## config.mk

```make
export PLATFORM = ihp-sg13g2
export DESIGN_NAME = serial_link_credit_sync
export DESIGN_NICKNAME = d
export VERILOG_FILES = /design/src/rtl/serial_link_credit_sync.sv
export SDC_FILE = /design/constraint.sdc
export NUM_CORES = 1
export LEC_CHECK = 0
export BUFFER_PORTS_ARGS = -buffer_cell sg13g2_buf_4
export CAP_MARGIN = 30
export CORE_MARGIN = 22
export CORE_UTILIZATION = 37
export DETAILED_ROUTE_END_ITERATION = 8
export HOLD_SLACK_MARGIN = 0.15
export PLACE_DENSITY = 0.76
export SYNTH_ARGS = -nofsm -noshare
export SYNTH_HDL_FRONTEND = slang
export SYNTH_SLANG_ARGS = --single-unit
```

## constraint.sdc

```tcl
create_clock -name clk_i -period 1.4 [get_ports clk_i]
set_clock_uncertainty 0.2 [all_clocks]
set_input_delay 0.28 -clock clk_i [delete_from_list [all_inputs] [get_ports clk_i]]
set_output_delay 0.28 -clock clk_i [all_outputs]
set_load 0.02 [all_outputs]
```

## src/rtl/serial_link_credit_sync.sv

```systemverilog
// Credit-based flow-control stage for one virtual channel of the serial-link NoC bridge.
// Define SERIAL_LINK_CREDIT_SYNC_ASSERT_EN to compile in the protocol checker.

`ifdef SERIAL_LINK_CREDIT_SYNC_ASSERT_EN
module serial_link_credit_sync_checker #(
  parameter int NumCredits  = 8,
  parameter int CreditWidth = $clog2(NumCredits + 1)
) (
  input logic                   clk_i,
  input logic                   rst_ni,
  input logic [CreditWidth-1:0] avail_i,
  input logic [CreditWidth:0]   inc_i,
  input logic                   data_acc_i,
  input logic                   req_cred_i,
  input logic                   send_valid_o_i,
  input logic                   send_ready_i_i,
  input logic                   credits_only_i
);

  // Returned credits must never push the pool beyond the remote buffer depth.
  a_no_overflow: assert property (@(posedge clk_i) disable iff (!rst_ni)
    ({1'b0, avail_i} + inc_i) <= (CreditWidth + 1)'(NumCredits));

  // A credit-consuming data beat must never go out with an empty pool.
  a_no_underflow: assert property (@(posedge clk_i) disable iff (!rst_ni)
    !(data_acc_i && req_cred_i && (avail_i == '0)));

  // A stalled downstream beat stays presented and keeps its kind.
  a_hold_beat: assert property (@(posedge clk_i) disable iff (!rst_ni)
    (send_valid_o_i && !send_ready_i_i) |=> (send_valid_o_i && $stable(credits_only_i)));

endmodule
`endif

module serial_link_credit_sync #(
  parameter int DataWidth        = 32,
  parameter int NumCredits       = 8,
  parameter int CreditWidth      = $clog2(NumCredits + 1),
  parameter int ForceSendThresh  = NumCredits - 4,
  parameter bit CredOnlyConsCred = 1'b0
) (
  input  logic                   clk_i,
  input  logic                   rst_ni,
  input  logic [DataWidth-1:0]   data_to_send_i,
  input  logic                   send_valid_i,
  output logic                   send_ready_o,
  output logic [DataWidth-1:0]   data_to_send_o,
  output logic                   send_valid_o,
  input  logic                   send_ready_i,
  output logic                   credits_only_packet_o,
  output logic [CreditWidth-1:0] credits_to_send_o,
  input  logic                   req_cred_to_buffer_msg,
  input  logic [CreditWidth-1:0] credits_received_i,
  input  logic                   receive_cred_i,
  input  logic                   buffer_queue_out_val_i,
  input  logic                   buffer_queue_out_rdy_i,
  input  logic                   allow_cred_consume_i,
  input  logic                   consume_cred_to_send_i
);

  localparam int                   SumWidth  = CreditWidth + 1;
  localparam logic [SumWidth-1:0]  MaxSum    = SumWidth'(NumCredits);
  localparam logic [CreditWidth-1:0] Thresh  = CreditWidth'(ForceSendThresh);

  logic [CreditWidth-1:0] avail_q, avail_d;
  logic [CreditWidth-1:0] owed_q, owed_d;
  logic                   pending_q, pending_d;

  logic                   credit_ok_s;
  logic                   data_valid_s;
  logic                   force_s;
  logic                   cred_only_s;
  logic                   data_acc_s;
  logic                   cred_acc_s;
  logic                   dec_s;
  logic [SumWidth-1:0]    inc_s;
  logic [SumWidth-1:0]    avail_sum_s;
  logic [SumWidth-1:0]    owed_sum_s;

  // Beat selection, handshake outputs and next-state computation.
  always_comb begin
    credit_ok_s  = !req_cred_to_buffer_msg || (avail_q != '0);
    data_valid_s = send_valid_i && credit_ok_s;
    force_s      = allow_cred_consume_i && (owed_q >= Thresh) &&
                   (!CredOnlyConsCred || (avail_q != '0));
    // A held credit-only beat wins over anything newly offered.
    cred_only_s  = pending_q || (force_s && !data_valid_s);

    data_to_send_o        = data_to_send_i;
    credits_only_packet_o = cred_only_s;
    if (cred_only_s) begin
      send_valid_o = 1'b1;
      send_ready_o = 1'b0;
    end else begin
      send_valid_o = data_valid_s;
      send_ready_o = send_ready_i && credit_ok_s;
    end

    data_acc_s = !cred_only_s && data_valid_s && send_ready_i;
    cred_acc_s = cred_only_s && send_ready_i;
    dec_s      = (data_acc_s && req_cred_to_buffer_msg) || (cred_acc_s && CredOnlyConsCred);
    inc_s      = receive_cred_i ? {1'b0, credits_received_i} : '0;

    // Wide sum so a simultaneous return and consume never wraps before saturation.
    avail_sum_s = {1'b0, avail_q} + inc_s - {{(SumWidth-1){1'b0}}, dec_s};
    if (avail_sum_s > MaxSum) begin
      avail_d = CreditWidth'(NumCredits);
    end else begin
      avail_d = avail_sum_s[CreditWidth-1:0];
    end

    owed_sum_s = (consume_cred_to_send_i ? '0 : {1'b0, owed_q}) +
                 {{(SumWidth-1){1'b0}}, (buffer_queue_out_val_i && buffer_queue_out_rdy_i)};
    if (owed_sum_s > MaxSum) begin
      owed_d = CreditWidth'(NumCredits);
    end else begin
      owed_d = owed_sum_s[CreditWidth-1:0];
    end

    pending_d = cred_only_s && !send_ready_i;
  end

  // Credit pools and the held credit-only beat.
  always_ff @(posedge clk_i or negedge rst_ni) begin
    if (!rst_ni) begin
      avail_q   <= CreditWidth'(NumCredits);
      owed_q    <= '0;
      pending_q <= 1'b0;
    end else begin
      avail_q   <= avail_d;
      owed_q    <= owed_d;
      pending_q <= pending_d;
    end
  end

  assign credits_to_send_o = owed_q;

`ifdef SERIAL_LINK_CREDIT_SYNC_ASSERT_EN
  serial_link_credit_sync_checker #(
    .NumCredits (NumCredits),
    .CreditWidth(CreditWidth)
  ) u_checker (
    .clk_i         (clk_i),
    .rst_ni        (rst_ni),
    .avail_i       (avail_q),
    .inc_i         (inc_s),
    .data_acc_i    (data_acc_s),
    .req_cred_i    (req_cred_to_buffer_msg),
    .send_valid_o_i(send_valid_o),
    .send_ready_i_i(send_ready_i),
    .credits_only_i(credits_only_packet_o)
  );
`endif

endmodule

```

Word-level counts from Yosys, hierarchy flattened:

Cells that the tools add are included.
Widths: inputs -> output; s select.

* bits in registers: 9
* output and inout port bits: 39

* reduce and logical (&&, ||, !) cells: 16
* $lt $le $gt $ge: 3
* add/sub/neg operators: 3
* multiplexer cells: 6

Operators with widths (count)
* $mux 4: 4
* $gt 5x4->1 const B: 2
* $logic_and 1x1->1: 9
* $add 4x1->5: 1
* $add 4x4->5: 1
* $sub 5x1->5: 1
* $ge 4x3->1 const B: 1
* $logic_not 1->1: 4
* $reduce_bool 4->1: 1
* $logic_or 1x1->1: 2
* $mux 1: 2

Longest topological paths before layout:

Gate-level depths: netlist of the first run.

* depth in word-level cells: 13
* mapped depth: 7
* gate-level depth less buffers: 6

Least setup slack after synthesis of the first run:

Ideal clock, no wire load.

* kind: reg-to-output
* from: register avail_q[2]
* to: output port send_ready_o
* data arrival time: 0.949 ns
* path slack: -0.029 ns
* cell stages (with the launch flop): 8
* required time: 0.920 ns
* buffers on the path: 1
* path through: dfrbpq_1 > buf_16 > nand2b_2 > nand3b_1 > or2_2 > nand2_1 > a21oi_1 > and3_1

* cells in the longest elaborated chain, start to end: 7
* elaborated cells between the ends (all ways): 8
* those cells by class: mux: 1; reduce/logical: 7

Ends and longest elaborated chain
* start: declaration: RTL line 65 `logic [CreditWidth-1:0] avail_q, avail_d;`
* start signal: assignment: RTL line 126 `avail_q <= CreditWidth'(NumCredits);`
* start signal: assignment: RTL line 130 `avail_q <= avail_d;`
* $reduce_bool 4->1 (*): RTL line 82 `credit_ok_s = !req_cred_to_buffer_msg || (avail_q != '0);`
* $logic_or 1x1->1 (*): RTL line 82
* $logic_and 1x1->1: RTL line 83 `data_valid_s = send_valid_i && credit_ok_s;`
* $logic_not 1->1: RTL line 87 `cred_only_s = pending_q || (force_s && !data_valid_s);`
* $logic_and 1x1->1: RTL line 87
* $logic_or 1x1->1: RTL line 87
* $mux 1 (*): RTL line 91 `if (cred_only_s) begin`
* end: declaration: RTL line 46 `output logic send_ready_o,`

Every way passes the cells marked *; elsewhere a longest branch is shown, timed or not.

Worst setup path in the final report of the first run:

Ends and elaborated chain as after synthesis.

==> results of run 1 <==
worst max-delay path, stage by stage, from the launching register on:
cell and delay [ns]:
dfrbpq_1 0.19, nand2b_2 0.11, nand3b_1 0.13, or2_2 0.16, nand2_2 0.05, a21oi_2 0.08
and3_2 0.10, buf_4 0.08
path summary, 6_finish.rpt:
kind / from / end / slack, ns
max in group asynchronous: rst_ni / avail_q[0] / 0.25
min in group asynchronous: rst_ni / pending_q / 0.47
hold reg to reg: credits_to_send_o[3] / credits_to_send_o[1] / 0.13
setup / recovery: avail_q[2] / send_ready_o / -0.13
hold / removal: credits_to_send_o[3] / credits_to_send_o[1] / 0.13
setup reg to reg: avail_q[2] / avail_q[0] / -0.06
cell families after synthesis:
family	after synthesis	synth area share
AOI/OAI and AO/OA	25	0.159
xor gates and xnor gates	7	0.0650
buffers and inverters	43	0.220
DFF	9	0.282
muxes	2	0.0244
and+or+nand+nor	43	0.249
layout make-up:
class,count,area [um2]
Sequential cell,9,441
Inverter,8,50.8
Multi-Input combinational cell,77,802
Timing Repair Buffer,45,544
Fill cell,269,2290
Clock inverter,1,5.44
Clock buffer,3,27.2
per-layer routing:
metal	track usage	vias to the layer above
Metal4	0.00323	0
Metal3	0.0628	20
Metal5	0	-
Metal1	-	438
Metal2	0.102	373
stage by stage:
stage | instance area [um2] | setup WS [ns] | total power [mW] | instances
after global routing | 1870 | -0.204 | 1.17 | 143
final | 1870 | -0.132 | 1.11 | 143
after floorplan | 1570 | 0.0111 | 0.882 | 129
after detailed placement | 1680 | -0.0453 | 0.956 | 130
after CTS | 1880 | -0.152 | 1.10 | 143
after global placement | 1680 | 0.00601 | 0.929 | 130
cells in the mapped netlist (2+ instances only):
| cell | number | share of area |
|---|---|---|
| a21o_1 | 3 | 0.024 |
| nor3_1 | 10 | 0.058 |
| nor2b_1 | 3 | 0.017 |
| and2_1 | 3 | 0.017 |
| buf_1 | 33 | 0.15 |
| or2_2 | 2 | 0.014 |
| dfrbpq_1 | 9 | 0.28 |
| xnor2_1 | 6 | 0.056 |
| nand3_1 | 3 | 0.017 |
| inv_1 | 6 | 0.021 |
| nand2_1 | 6 | 0.028 |
| a22oi_1 | 3 | 0.021 |
| a21oi_1 | 6 | 0.035 |
| nor2_1 | 7 | 0.032 |
| o21ai_1 | 12 | 0.070 |
| nand2b_1 | 4 | 0.023 |
power groups by stage:
| stage | Clock [mW] | Combinational (mW) | Sequential [mW] |
|---|---|---|---|
| after floorplan | 0 | 0.409 | 0.472 |
| after global placement | 0 | 0.465 | 0.465 |
| after detailed placement | 0 | 0.492 | 0.464 |
| after CTS | 0.0994 | 0.536 | 0.461 |
| after global routing | 0.108 | 0.599 | 0.464 |
| final | 0.0980 | 0.550 | 0.460 |
flip-flops by register name, summed over array words and instances, names as in the netlist:
register           count
pending_q              1
credits_to_send_o      4
avail_q                4
timing repair:
| item | in CTS | in global routing |
|---|---|---|
| endpoints found under the hold margin | 6 | 0 |
| hold buffers | 7 | 0 |
| setup buffers | 2 | 1 |
| resized for setup | 5 | 0 |
| pin swaps | 6 | 3 |
| setup endpoints to repair | 4 | 8 |
==> impl_results.md, run 1 <==
- Diode count: 0
- Synth Instances: 129
- Final worst setup slack: -0.132 ns
- Switching power: 0.358 mW
- Worst endpoint required time: 0.92 ns
- Clock power frac: 0.088
- Clock latency on the worst-skew pair: 0.15 ns
- Hpwl dp: 2690 um
- First-pass GRT wire length: 5420 um
- Row count: 17
- CTS sink cnt: 9
- Most common cell after layout, fill and taps aside: buf_1
- Max-fanout violation count: 0
- Register area share after synthesis: 0.282
- CTS H-tree depth: 1
- Fraction of layout cells with a size suffix above 1: 0.238
- Status: finished with violations
- Final min period: 1.53 ns
- IO Pins: 85
- DR pass1 iterations: 4
- Setup CP Type: flop to output port
- Gr usage total: 0.0405
- Seq pwr share: 0.416
- Initial Util: 0.376
- Arrival @ worst endpoint: 1.05 ns
- Avg WL per Cell: 24.1 um
- RSZ-0062 raised after global routing: true
- Mean post-synth cell area: 12.1 um2
- Failing checks: setup timing
- Max_slew headroom: 0.910
- Ys Warns: 1
- DIE WIDTH: 109 um
- Nets: 190
- Ys flop type: dfrbpq_1
- Syn nets: 175
- Switching power share of the total: 0.324
- Root buffer cell: buf_2
- Final hold vios: 0
- Fin. max-slew vios: 0
- Worst vdd ir: 0.00374 V
- Final setup vio count: 6
- Leakage: 153 nW
- Worst hold path type: flop to flop
- Metal2 Wirelength: 1800 um
- Antenna-violating nets left: 0
- Power per cell area: 592 nW/um2
- Initial antenna violation count: 0
- Most frequent cells in the layout: 19 x buf_1, 18 x buf_4, 12 x o21ai_1, 9 x dfrbpq_1, 8 x nor3_1
- Fmax: 0.653 GHz
- GRT overflow: 0
- CTS Buf Count: 3
- Worst Tran Pin Value: 0.227 ns
- TritonCTS clock tree: done
- CTS clk-pin slew, worst paths: 0.05 ns
- PortBufs: 20
- Die area: 11900 um2
- Synth Register Bits: 9
- Internal: 0.749 mW
- Top fanout value on the critical path: 4
- CP Capture Type: output port
- Gpl congestion: 0.551
- Max layer used: Metal4
- Synthesis-to-finish area growth: 19.6%
- Routed WL: 3450 um
- Metal3 wire length: 1590 um
- Comb pwr share: 0.496
- Reg2reg path depth: 7
- Startpoint Class: flop
- Number of global-route vias before repair: 844
- Tap Cells: 0
- Distinct cells, synth: 29
- Die height: 109 um
- Core ar.: 4160 um2
- TNS Setup: -0.493 ns
- Iteration-0 DRC Markers: 74
- Vias: 831
- Hold Slack: 0.134 ns
- Worst hold stages: 1
- Final period util: 1.09
- Mapped cell area: 1560 um2
- # Max-Cap Violations: 0
- Layout Utilization: 0.449
- Clock buffer depth: 2
- Vias/cell: 5.81
- Routed wl Metal4: 48 um
- Drt drc: 0
- Largest net degree at the start of global routing: 9
Note: power is estimated with default switching activity, not from simulation.
==> inputs of run 2 (changes only) <==
==> constraint.sdc (replaced) <==
create_clock -name clk_i -period 1.4 [get_ports clk_i]
set_clock_uncertainty 0.2 [all_clocks]
set_input_delay 0.42 -clock clk_i [delete_from_list [all_inputs] [get_ports clk_i]]
set_output_delay 0.42 -clock clk_i [all_outputs]
set_load 0.02 [all_outputs]
==> run 2 against run 1 <==
  * Cell count increased by 7.0%
  * Register-to-register slack got worse by 0.02 ns
  * Sequential power decreased by 2%
  * Final area increased by 1.5%
  * Core utilization increased by 0.65 points
  * Sequential cell count unchanged
  * Largest cell class unchanged
  * The flow still finishes with violations (setup timing)
  * Worst hold slack improved by 0.058 ns
  * Routed wire length increased by 1.2%
==> impl_results.md, run 2 (synthesized netlist as in run 1, its figures left out) <==
- CTS sink cnt: 9
- Sequential Area: 443 um2
- Most common cell after layout, fill and taps aside: buf_1
- CTS H-tree depth: 1
- Final hold vios: 0
- Number of global-route vias before repair: 858
- Largest net degree at the start of global routing: 9
- Initial Util: 0.376
- CP Capture Type: output port
- CP bufs+invs: 3
- Worst path slowest cell: dfrbpq_2
- Nets: 200
- Gpl congestion: 0.536
- Fraction of layout cells with a size suffix above 1: 0.275
- Die area: 11900 um2
- Iteration-0 DRC Markers: 57
- Worst hold stages: 3
- Final setup vio count: 6
- Critical path, cell by cell: nand2b_2 > nand3b_1 > or2_2 > nand2_2 > a21oi_2 > buf_1 > inv_2 > buf_8
- Fmax: 0.599 GHz
- Worst Tran Pin Value: 0.187 ns
- Reg2Reg Setup Slack: -0.08 ns
- DIE WIDTH: 109 um
- Antenna-violating nets left: 0
- # hold bufs at CTS: 0
- Cell area after layout: 1900 um2
- Power per cell area: 600 nW/um2
- Hold endpoint: credits_to_send_o[1]
- Placed cell areas: 1840 um2
- Avg WL per Cell: 22.8 um
- CTS Buf Count: 3
- First-pass GRT wire length: 5480 um
- # Max-Cap Violations: 0
- Root buffer cell: buf_2
- Max_slew headroom: 0.925
- Diode count: 0
- Area of the multi-input gates: 809 um2
- Max incr delay on CP: 0.19 ns
- Status: finished with violations
- Worst hold start: credits_to_send_o[1]
- Die height: 109 um
- RSZ-0062 raised after global routing: true
- Final period util: 1.19
- Number of fill cells: 262
- Clock buffer depth: 2
- Final min period: 1.67 ns
- RR Startpoint: avail_q[2]
- TritonCTS clock tree: done
- Final worst setup slack: -0.270 ns
- Worst endpoint required time: 0.78 ns
- Reg2reg path depth: 8
- Vias: 839
- Initial antenna violation count: 0
- Synthesis-to-finish area growth: 21.3%
- Worst hold path type: flop to flop
- Most frequent cells in the layout: 31 x buf_1, 19 x buf_4, 12 x o21ai_1, 8 x nor3_1, 8 x dfrbpq_1
- Critical Path Stages: 8
- Startpoint Class: flop
- Reg-to-reg endpoint: avail_q[0]
- Worst vdd ir: 0.00240 V
- Arrival @ worst endpoint: 1.05 ns
- Row count: 17
- Gr usage total: 0.0417
- Hpwl dp: 3030 um
- Drt drc: 0
- Routed WL: 3490 um
- Leakage: 152 nW
- PortBufs: 20
- Max-fanout violation count: 0
- CTS clk-pin slew, worst paths: 0.05 ns
- Placed cells: 148
- Setup CP Type: flop to output port
- GRT overflow: 0
- Finished Layout Cells: 153
- Cell family with most CP delay: simple AND/OR/NAND/NOR gates
- Tap Cells: 0
- Clock latency on the worst-skew pair: 0.16 ns
- CP startpoint: avail_q[2]
- Vias/cell: 5.48
- Top fanout value on the critical path: 4
- Core ar.: 4160 um2
- Failing checks: setup timing
- IO Pins: 85
- Fin. max-slew vios: 0
- DR pass1 iterations: 4
## run 2: cell count changes in the layout (fill, tap and decap cells not counted)
cell / before / now
nor2b_1: 3 / 2
inv_2: 1 / 2
dlygate4sd3_1: 6 / 0
inv_1: 7 / 6
nand2_1: 5 / 4
nand2_2: 1 / 2
dfrbpq_1: 9 / 8
buf_2: 3 / 7
dfrbpq_2: 0 / 1
buf_1: 19 / 31
buf_4: 18 / 19
buf_8: 2 / 1
nor2b_2: 0 / 1
## run 2: cell type report
class	count	share of cell area
multi-input combinational	77	0.426
timing repair buffer	55	0.295
sequential	9	0.233
inverter	8	0.0277
clock buffer	3	0.0143
clock inverter	1	0.00287
## run 2: worst min-delay path, stage by stage, from the launching register on
cell      delay (ns)
dfrbpq_1        0.19
inv_1           0.06
xnor2_1         0.08
nor3_1          0.03
## run 2: layer usage
metal | wire, um | up-vias | global-route usage
Metal4 | 66 | 0 | 0.00484
Metal1 | - | 453 | -
Metal2 | 1990 | 363 | 0.107
Metal5 | 0 | - | 0
Metal3 | 1430 | 23 | 0.0622
## run 2: how the worst max path moves through the flow
stage / to / slack, ns
after global placement: send_ready_o / -0.18
final: credits_only_packet_o / -0.27
after global routing: credits_only_packet_o / -0.36
after detailed placement: send_ready_o / -0.21
after floorplan: send_ready_o / -0.1
after CTS: credits_only_packet_o / -0.28
## run 2: repair_timing
action,in CTS,in global routing
pin swaps,4,2
gates cloned,0,0
resized for setup,3,1
setup buffers,1,1
setup endpoints to repair,7,7
## run 2: through the flow
stage                     utilization  hold WS, ns  TNS, ns  setup slack [ns]  power [mW]
after floorplan                     -       0.0856   -0.281           -0.0970       0.913
after global placement          0.443        0.160   -0.830            -0.182        1.01
after detailed placement        0.443        0.174    -1.03            -0.207        1.03
after CTS                       0.454        0.195   -0.858            -0.278        1.13
after global routing            0.456        0.188    -1.70            -0.364        1.22
final                           0.456        0.192    -1.01            -0.270        1.14
## run 2: power breakdown
part / switching, mW / total (mW) / internal, mW
clock network: 0.0558 / 0.101 / 0.0447
logic: 0.275 / 0.587 / 0.311
registers: 0.0231 / 0.450 / 0.427
==> inputs of run 3 (changes only) <==
--- a/config.mk
+++ b/config.mk
@@ -11,7 +11,7 @@
 export CORE_UTILIZATION = 37
 export DETAILED_ROUTE_END_ITERATION = 8
 export HOLD_SLACK_MARGIN = 0.15
-export PLACE_DENSITY = 0.76
+export PLACE_DENSITY_LB_ADDON = 0.25
 export SYNTH_ARGS = -nofsm -noshare
 export SYNTH_HDL_FRONTEND = slang
 export SYNTH_SLANG_ARGS = --single-unit
==> run 3 against run 2 <==
  * The flow still finishes with violations (setup timing)
  * Worst hold slack worse by 0.034 ns
  * Maximum frequency down 1.7%
  * Sequential share of layout area down 0.26 points
  * Via count up 1.9%
  * Clock power down 4%
  * Routed wire length down 6.9%
  * Global-route usage down 0.29 points
  * Critical path depth unchanged
  * Combinational power up 5.1%
==> impl_results.md, run 3 (synthesized netlist as in run 1, its figures left out) <==
- Final setup vio count: 6
- Initial antenna violation count: 0
- Seq pwr share: 0.386
- Clock latency on the worst-skew pair: 0.15 ns
- CTS H-tree depth: 1
- CP Capture Type: output port
- Die height: 109 um
- Power Total: 1.16 mW
- IO Pins: 85
- CTS clk-pin slew, worst paths: 0.05 ns
- Routed WL: 3250 um
- Metal2 Wirelength: 1930 um
- Final hold vios: 0
- TritonCTS clock tree: done
- Worst hold path type: flop to flop
- Setup CP Type: flop to output port
- PortBufs: 20
- Drt drc: 0
- Row count: 17
- Finished Layout Cells: 155
- Power per cell area: 606 nW/um2
- Vias: 855
- Placed cells: 145
- Tap Cells: 0
- Antenna-violating nets left: 0
- Worst vdd ir: 0.00350 V
- CTS sink cnt: 9
- Largest net degree at the start of global routing: 9
- Vias/cell: 5.52
- TNS Setup: -1.13 ns
- Internal: 0.793 mW
- Nets: 202
- GRT overflow: 0
- Switching power share of the total: 0.318
- # Max-Cap Violations: 0
- # hold bufs at CTS: 0
- Final min period: 1.70 ns
- Avg WL per Cell: 21.0 um
- Comb pwr share: 0.531
- Routed wl Metal4: 80 um
- Max-fanout violation count: 0
- Die area: 11900 um2
- Iteration-0 DRC Markers: 36
- Fin. max-slew vios: 0
- RSZ-0062 raised after global routing: true
- First-pass GRT wire length: 5380 um
- Metal3 wire length: 1240 um
- Fmax: 0.589 GHz
- Switching power: 0.370 mW
- Synthesis-to-finish area growth: 22.7%
- Gpl congestion: 0.515
- Gr usage total: 0.0388
- Number of global-route vias before repair: 910
- Hpwl dp: 2720 um
- Final worst setup slack: -0.299 ns
- Worst Tran Pin Value: 0.167 ns
- Most common cell after layout, fill and taps aside: buf_1
- Most frequent cells in the layout: 31 x buf_1, 19 x buf_4, 12 x o21ai_1, 9 x buf_2
- Final period util: 1.21
- Core ar.: 4160 um2
- Top fanout value on the critical path: 3
- Clock power frac: 0.083
- Diode count: 0
- Status: finished with violations
- Leakage: 150 nW
- Max_slew headroom: 0.933
- DR pass1 iterations: 4
- Fraction of layout cells with a size suffix above 1: 0.290
- Worst endpoint required time: 0.78 ns
- Arrival @ worst endpoint: 1.08 ns
- DIE WIDTH: 109 um
- Startpoint Class: flop
- Clock buffer depth: 2
- Initial Util: 0.376
- Failing checks: setup timing
- Root buffer cell: buf_2
- CTS Buf Count: 3
[run 3: final timing paths]
path,end,start,depth (start not counted),slack [ns]
hold / removal,credits_to_send_o[3],credits_to_send_o[2],2,0.16
hold reg to reg,credits_to_send_o[3],credits_to_send_o[2],2,0.16
setup reg to reg,avail_q[1],avail_q[2],8,-0.11
min in group asynchronous,credits_to_send_o[1],rst_ni,1,0.23
setup / recovery,credits_only_packet_o,avail_q[2],8,-0.30
max in group asynchronous,credits_to_send_o[2],rst_ni,2,0.58
[run 3: layer usage]
layer / track usage / up-vias / part of all wire
Metal5: 0 / - / 0
Metal4: 0.00323 / 0 / 0.025
Metal3: 0.0535 / 22 / 0.38
Metal2: 0.106 / 375 / 0.59
Metal1: - / 458 / -
[run 3: cell type report]
type / instances / area [um2]
clock buffers: 3 / 27.2
clock inverters: 1 / 5.44
fillers: 266 / 2240
inverters: 8 / 52.6
multi-input cells: 77 / 813
flip-flops and latches: 9 / 443
repair buffers: 57 / 579
[run 3: stage by stage]
stage / util / hold WS [ns] / cell area (um2) / worst slack [ns]
3_5_place_dp: 0.438 / 0.147 / 1820 / -0.209
2_1_floorplan: - / 0.0856 / 1650 / -0.0970
4_1_cts: 0.457 / 0.162 / 1900 / -0.289
3_3_place_gp: 0.438 / 0.136 / 1820 / -0.171
5_1_grt: 0.461 / 0.189 / 1920 / -0.370
6_report: 0.461 / 0.159 / 1920 / -0.299
[run 3: what timing repair did]
| action | 4_1_cts | 5_1_grt |
|---|---|---|
| pin swaps | 3 | 5 |
| setup buffers | 4 | 3 |
| gates cloned | 0 | 0 |
| gates resized for setup | 4 | 2 |
| endpoints found under the setup margin | 6 | 7 |
[run 3: critical path, stage by stage (launching register included)]
cell and delay [ns]:
dfrbpq_2 0.19, nand2b_2 0.10, nand3b_1 0.16, or2_2 0.17
nand2_2 0.04, a21oi_2 0.07, buf_2 0.09, inv_2 0.04
buf_8 0.07
[run 3: power groups by stage]
stage	clock [mW]	sequential (mW)	combinational, mW
after floorplan	0	0.474	0.439
after global placement	0	0.455	0.567
after detailed placement	0	0.456	0.581
after CTS	0.0990	0.451	0.601
after global routing	0.106	0.453	0.692
final	0.0965	0.450	0.617
